## src/rtl/instr_issuer_pkg.sv

```systemverilog
// Shared types and instruction word layout for the instruction issuer.
// Word layout, MSB to LSB: {func, rx, ry, data}.
package instr_issuer_pkg;

    localparam int FUNC_W   = 3;
    localparam int REG_W    = 4;
    localparam int DATA_W   = 4;
    localparam int IW       = FUNC_W + 2 * REG_W + DATA_W;

    localparam int DATA_LSB = 0;
    localparam int RY_LSB   = DATA_LSB + DATA_W;
    localparam int RX_LSB   = RY_LSB + REG_W;
    localparam int FUNC_LSB = RX_LSB + REG_W;

    typedef enum logic [2:0] {
        IDLE,
        FETCH,
        ISSUE,
        WAIT_ACK,
        WAIT_DONE,
        NEXT
    } state_t;

endpackage

```

## src/rtl/instr_issuer_prog_ram.sv

```systemverilog
// Program store: synchronous write, registered read with read enable.
// The read register holds its value between reads so it can drive the issue fields directly.
module prog_ram #(
    parameter int DEPTH = 16,
    parameter int W     = 15,
    parameter int AW    = $clog2(DEPTH)
) (
    input  logic          clk,
    input  logic          rst,
    input  logic          we,
    input  logic [AW-1:0] waddr,
    input  logic [W-1:0]  wdata,
    input  logic          re,
    input  logic [AW-1:0] raddr,
    output logic [W-1:0]  rdata
);

    logic [W-1:0] mem [DEPTH];

    // Contents intentionally survive reset.
    always_ff @(posedge clk) begin
        if (we) begin
            mem[waddr] <= wdata;
        end
    end

    always_ff @(posedge clk) begin
        if (rst) begin
            rdata <= '0;
        end else if (re) begin
            rdata <= mem[raddr];
        end
    end

endmodule

```

## src/rtl/instr_issuer.sv

```systemverilog
// Issues a loaded program one instruction at a time over the w/func/rx/ry/data handshake.
// Optional watchdog on the wait states is enabled by defining WATCHDOG_EN.
//
// state     | meaning
// IDLE      | no run; accepts program loads and start
// FETCH     | program word at pc is read into the issue fields
// ISSUE     | waiting for processor idle, then raises w for one cycle
// WAIT_ACK  | waiting for processor to leave idle
// WAIT_DONE | waiting for processor to return to idle
// NEXT      | advance pc or finish the run
module instr_issuer
    import instr_issuer_pkg::*;
#(
    parameter int         DEPTH      = 16,
    parameter logic [4:0] IDLE_STATE = 5'd0,
    parameter int         TIMEOUT    = 63,
    parameter int         AW         = $clog2(DEPTH)
) (
    input  logic              clk,
    input  logic              rst,
    input  logic              load_we,
    input  logic [AW-1:0]     load_addr,
    input  logic [IW-1:0]     load_word,
    input  logic [AW:0]       prog_len,
    input  logic              start,
    input  logic [4:0]        curr_state,
    output logic              w,
    output logic [FUNC_W-1:0] func,
    output logic [REG_W-1:0]  rx,
    output logic [REG_W-1:0]  ry,
    output logic [DATA_W-1:0] data,
    output logic              busy,
    output logic              done,
    output logic [AW:0]       pc,
    output logic              err
);

    localparam logic [AW:0] PC_ONE = (AW + 1)'(1);

    state_t        state_q, state_d;
    logic [AW:0]   pc_q, len_q;
    logic          w_q, done_q;
    logic          start_run, start_empty, advance, finish;
    logic          wd_expire;
    logic          proc_idle, last_instr;
    logic [IW-1:0] word;

    assign proc_idle  = (curr_state == IDLE_STATE);
    assign last_instr = ((pc_q + PC_ONE) == len_q);

    prog_ram #(
        .DEPTH (DEPTH),
        .W     (IW),
        .AW    (AW)
    ) u_prog_ram (
        .clk   (clk),
        .rst   (rst),
        .we    (load_we && (state_q == IDLE)),
        .waddr (load_addr),
        .wdata (load_word),
        .re    (state_q == FETCH),
        .raddr (pc_q[AW-1:0]),
        .rdata (word)
    );

    always_ff @(posedge clk) begin
        if (rst) begin
            state_q <= IDLE;
        end else begin
            state_q <= state_d;
        end
    end

    always_comb begin
        state_d     = state_q;
        start_run   = 1'b0;
        start_empty = 1'b0;
        advance     = 1'b0;
        finish      = 1'b0;
        case (state_q)
            IDLE: begin
                if (start) begin
                    if (prog_len != '0) begin
                        start_run = 1'b1;
                        state_d   = FETCH;
                    end else begin
                        start_empty = 1'b1;
                    end
                end
            end
            FETCH:     state_d = ISSUE;
            ISSUE:     if (proc_idle)  state_d = WAIT_ACK;
            WAIT_ACK:  if (!proc_idle) state_d = WAIT_DONE;
            WAIT_DONE: if (proc_idle)  state_d = NEXT;
            NEXT: begin
                if (last_instr) begin
                    finish  = 1'b1;
                    state_d = IDLE;
                end else begin
                    advance = 1'b1;
                    state_d = FETCH;
                end
            end
            default:   state_d = IDLE;
        endcase
        // Expiry only fires while stalled, so it never competes with a real transition.
        if (wd_expire) begin
            state_d = IDLE;
        end
    end

    always_ff @(posedge clk) begin
        if (rst) begin
            pc_q   <= '0;
            len_q  <= '0;
            w_q    <= 1'b0;
            done_q <= 1'b0;
        end else begin
            w_q    <= (state_q == ISSUE) && proc_idle;
            done_q <= finish || start_empty;
            if (start_run) begin
                pc_q  <= '0;
                len_q <= prog_len;
            end else if (advance) begin
                pc_q <= pc_q + PC_ONE;
            end
        end
    end

`ifdef WATCHDOG_EN
    localparam int WD_W = $clog2(TIMEOUT + 1);

    logic [WD_W-1:0] wd_cnt;
    logic            stalled;
    logic            err_q;

    assign stalled = ((state_q == ISSUE)     && !proc_idle) ||
                     ((state_q == WAIT_ACK)  &&  proc_idle) ||
                     ((state_q == WAIT_DONE) && !proc_idle);
    assign wd_expire = stalled && (wd_cnt == '0);

    // Down-counter reloads whenever the FSM is not sitting in a wait state.
    always_ff @(posedge clk) begin
        if (rst) begin
            wd_cnt <= WD_W'(TIMEOUT - 1);
            err_q  <= 1'b0;
        end else begin
            if (!stalled) begin
                wd_cnt <= WD_W'(TIMEOUT - 1);
            end else if (wd_cnt != '0) begin
                wd_cnt <= wd_cnt - WD_W'(1);
            end
            if (wd_expire) begin
                err_q <= 1'b1;
            end
        end
    end

    assign err = err_q;
`else
    assign wd_expire = 1'b0;
    assign err       = 1'b0;
`endif

    assign w    = w_q;
    assign func = word[FUNC_LSB +: FUNC_W];
    assign rx   = word[RX_LSB +: REG_W];
    assign ry   = word[RY_LSB +: REG_W];
    assign data = word[DATA_LSB +: DATA_W];
    assign busy = (state_q != IDLE);
    assign done = done_q;
    assign pc   = pc_q;

endmodule

```

## config.mk

```make
export PLATFORM = ihp-sg13g2
export DESIGN_NAME = instr_issuer
export DESIGN_NICKNAME = d
export VERILOG_FILES = /design/src/rtl/instr_issuer_pkg.sv /design/src/rtl/instr_issuer_prog_ram.sv /design/src/rtl/instr_issuer.sv
export SDC_FILE = /design/constraint.sdc
export NUM_CORES = 1
export LEC_CHECK = 0
export ABC_AREA = 1
export BUFFER_PORTS_ARGS = -buffer_cell sg13g2_buf_2
export CAP_MARGIN = 20
export CORE_MARGIN = 20
export CORE_UTILIZATION = 29
export DETAILED_ROUTE_END_ITERATION = 7
export GPL_ROUTABILITY_DRIVEN = 0
export GPL_TIMING_DRIVEN = 0
export PLACE_DENSITY = 0.46
export SLEW_MARGIN = 30
export SYNTH_ARGS = -nofsm -noshare
export SYNTH_HDL_FRONTEND = slang
export SYNTH_SLANG_ARGS = --single-unit
export TNS_END_PERCENT = 100
```

## constraint.sdc

```tcl
create_clock -name clk -period 1.58 [get_ports clk]
set_input_delay 0.237 -clock clk [delete_from_list [all_inputs] [get_ports clk]]
set_output_delay 0.237 -clock clk [all_outputs]
set_load 0.02 [all_outputs]
```

==> metrics.log <==
INFO  metric p_total = 25.0 mW
INFO  metric route.detailed.vias_per_inst = slightly below 6
INFO  metric power.sequential.fraction = a little over half
INFO  metric maxcap_violations = 0
INFO  metric endpoint_kind = flip-flop
INFO  metric global_route_wire_length_before_repair = slightly above 100000 microns
INFO  metric postRouteWirelength = roughly 74000 microns
INFO  metric path_cells = buf_8, buf_16, buf_16, inv_16, buf_16, buf_16, nand2b_1, nand3_1, nand3_1, nand3_1, and2_1, a21oi_2
INFO  metric ys_top_cells_by_area = sg13g2_dfrbpq_1, sg13g2_o21ai_1, sg13g2_nand2_1, sg13g2_nand3_1, sg13g2_nand2b_1
INFO  metric switching_power = 5.73 mW
INFO  metric leakage = ~3300 nW
INFO  metric grt.overflow.total = 0
INFO  metric die_y = between 300 and 400 microns
INFO  metric flow.area_growth_from_synthesis = 28.5%
INFO  metric worstPathRequired = around 1700 ps
INFO  metric yosys.cell_types.count = 33
INFO  metric count_of_final_setup_violators = 0
INFO  metric postSynth.topFlopCell = sg13g2_dfrbpq_1
INFO  metric grt_max_degree = 9
INFO  metric cts-buffers-inserted = 43
INFO  metric clock_tree.root_cell = sg13g2_buf_16
INFO  metric cp-start-kind = flip-flop
INFO  metric synth.yosys.warnings = 1
INFO  metric syn-instance-count = approximately 1400
INFO  metric fin_nets = slightly below 2000
INFO  metric cts.htree.levels = 3
INFO  metric yosys.cell_count.top_type = sg13g2_nand2_1
INFO  metric fanout_violations = 0
INFO  metric hold_violations = 0
INFO  metric timing.critical_path.arrival = roughly 1700 ps
INFO  metric globalRouteTotalUtil = a little under a tenth
INFO  metric buffers_added_on_ports = 55
INFO  metric fp.dieW = approximately 320 microns
INFO  metric floorplan.io_pins = 57
INFO  metric floorplan.core_area = a little under 80000 sq um
INFO  metric floorplan.initialDensity = between 20% and 30%
INFO  metric cp_top_delay_family = simple AND/OR/NAND/NOR gates
INFO  metric per_cell_routed_wire_length = ~38 microns
INFO  metric tritoncts_num_sinks = between 200 and 300
INFO  metric rsz0062_at_grt = true
INFO  metric ctsHoldBuffers = 0
INFO  metric worst_setup_hold_path_clk_slew = ~30 ps
INFO  metric detail_route.iter0.violations = ~600
INFO  metric finalCritPeriodShare = about 100%
INFO  metric die_area = around 110000 sq um
INFO  metric sw_frac_of_total = about 23%
INFO  metric tightestPinTransition = 574 ps
INFO  metric power.density = 828 nW/um^2
INFO  metric antenna-diode-count = 0
INFO  metric ant_nets = 0
INFO  metric max_freq = ~0.64 GHz
INFO  metric drive_gt1_share = roughly 17%
INFO  metric first_pass_iters = 5
INFO  metric timing.final.max_slew_violations = 0
INFO  metric remaining_drc_errors = 0
INFO  metric ys_seq_elements = 270
INFO  metric vdd.ir_drop.worst = roughly 12000 uV
INFO  metric max-clock-path-buffers = 3
INFO  metric routed_wl_metal3 = 35700 microns
INFO  metric num_vias = between 10000 and 15000
INFO  metric crit_path_top_delay_cell = sg13g2_nand3_1
INFO  metric first_global_vias = about 12000
INFO  metric worst_path_largest_cell_delay = about 300 ps
INFO  metric intPower = between 15 and 20 mW
INFO  metric metal2Wirelength = roughly 36000 microns
INFO  metric synth_largest_type_area_fraction = 56.4%
INFO  metric syn-cell-area = around 23000 sq um
INFO  metric min_tclk_post_route = roughly 1600 ps
INFO  metric worst_slew_margin_rel = just under 80%
INFO  metric clk-insertion-delay-late = between 200 and 300 ps
INFO  metric critPathMaxFanout = 8
INFO  metric hp-class = in -> reg
INFO  metric dpl.cell_count = roughly 1900
INFO  metric comb_power_share = 18.1%
INFO  metric syn_area_cell = between 15 and 20 sq um
INFO  metric netlist.top_cell.by_area = sg13g2_dfrbpq_1
INFO  metric cts_tree = done
INFO  metric r2r_cells = 12
INFO  metric min_delay_path_depth = 2
INFO  metric metal4_length = 2060 microns
INFO  metric power_frac_clock = a little over a quarter
INFO  metric crit_cells = 12
INFO  metric yosys-top-cells-count = sg13g2_nand2_1, sg13g2_o21ai_1, sg13g2_dfrbpq_1
INFO  metric antenna_found_initial = 0
INFO  metric crit_buf_inv = 6
INFO  metric clock-skew-final = 5.73 ps
INFO  metric ys_seq_area_share = between 50% and 60%
INFO  metric rows = 74
INFO  metric finish.cell_count_without_fillers = approximately 1900
INFO  metric post-dp-hpwl = roughly 58000 microns
INFO  metric rrSetupSlack = 10 ps
INFO  metric critical_path_class = reg -> reg
INFO  metric cp_common_cell = sg13g2_buf_16
INFO  metric tapCellCount = 0
INFO  metric result_of_the_run = complete, no violations
[cell type report]
class | instances | area, sq um
fillers | 5064 | 49300
clock buffers | 49 | 2220
inverters | 41 | 283
clock inverters | 1 | 7.26
repair buffers | 186 | 2170
tie cells | 271 | 1970
plain buffers | 116 | 1530
flip-flops and latches | 270 | 13200
multi-input cells | 1000 | 8740
[routing by layer]
metal	global-route usage, %	share of wire [%]	vias up
Metal1	-	-	5762
Metal2	20.8	49	5379
Metal4	0.0925	2.8	8
Metal5	0	0.070	-
Metal3	15.8	48	237
[power groups by stage]
stage                     combinational (mW)  clock (mW)  sequential, mW
after floorplan                         2.72           0            13.5
after global placement                  3.99           0            13.7
after detailed placement                4.18           0            13.7
after CTS                               4.37        6.82            13.7
after global routing                    5.03        7.09            13.8
final                                   4.51        6.79            13.7
[cells by family after synthesis]
| kind of cell | Yosys count | synth area share (%) |
|---|---|---|
| AOI/OAI and AO/OA | 369 | 14.7 |
| other | 2 | 0.0619 |
| xor gates and xnor gates | 3 | 0.186 |
| DFF | 270 | 56.4 |
| buffers and inverters | 158 | 6.64 |
| and+or+nand+nor | 628 | 22.0 |
[cells in the final DEF (no fill, tap or decap), types with 12 or more instances in the layout]
master           instances
sg13g2_nand2_1         303
sg13g2_o21ai_1         283
sg13g2_tiehi           270
sg13g2_dfrbpq_1        268
sg13g2_nand3_1         120
sg13g2_buf_2           110
sg13g2_nand2b_1         87
sg13g2_buf_1            84
sg13g2_buf_4            74
sg13g2_buf_16           59
sg13g2_a21oi_1          48
sg13g2_nor2_1           38
sg13g2_inv_1            35
sg13g2_buf_8            24
sg13g2_nand2_2          23
sg13g2_a22oi_1          19
sg13g2_nor2b_1          13
sg13g2_nor3_1           13
sg13g2_a221oi_1         12
[state kept, by name (all words and copies together), names as in the netlist]
name	count
state_q	3
u_prog_ram.rdata	15
u_prog_ram.mem	240
len_q	5
done	1
pc	5
w	1
[worst paths after layout]
kind                                from                      to
setup / recovery                   pc[0]     u_prog_ram.rdata[1]
hold / removal                       rst                    done
setup reg to reg                   pc[0]     u_prog_ram.rdata[1]
hold reg to reg   u_prog_ram.mem[12][14]  u_prog_ram.mem[12][14]
[stage by stage]
step / util, % / setup WS, ps / TNS (ps) / cell area [sq um] / hold slack [ps]
finish: 37.9 / 13.8 / 0 / 30200 / 99.1
global placement: 32.6 / -254 / -1830 / 25900 / 275
global route: 37.9 / -41.9 / -232 / 30200 / 57.2
CTS: 37.4 / -18.0 / -18.6 / 29700 / 46.2
detailed placement: 33.6 / -1220 / -17940 / 26700 / 279
floorplan: - / 388 / 0 / 25400 / 265
[what timing repair did]
action                                  CTS  global route
endpoints found under the setup margin  100           214
gates cloned                              0             0
resized for setup                       118            82
setup buffers                            14            11
pin swaps                                19            25
No activity file was read; power rests on OpenSTA's default activity.
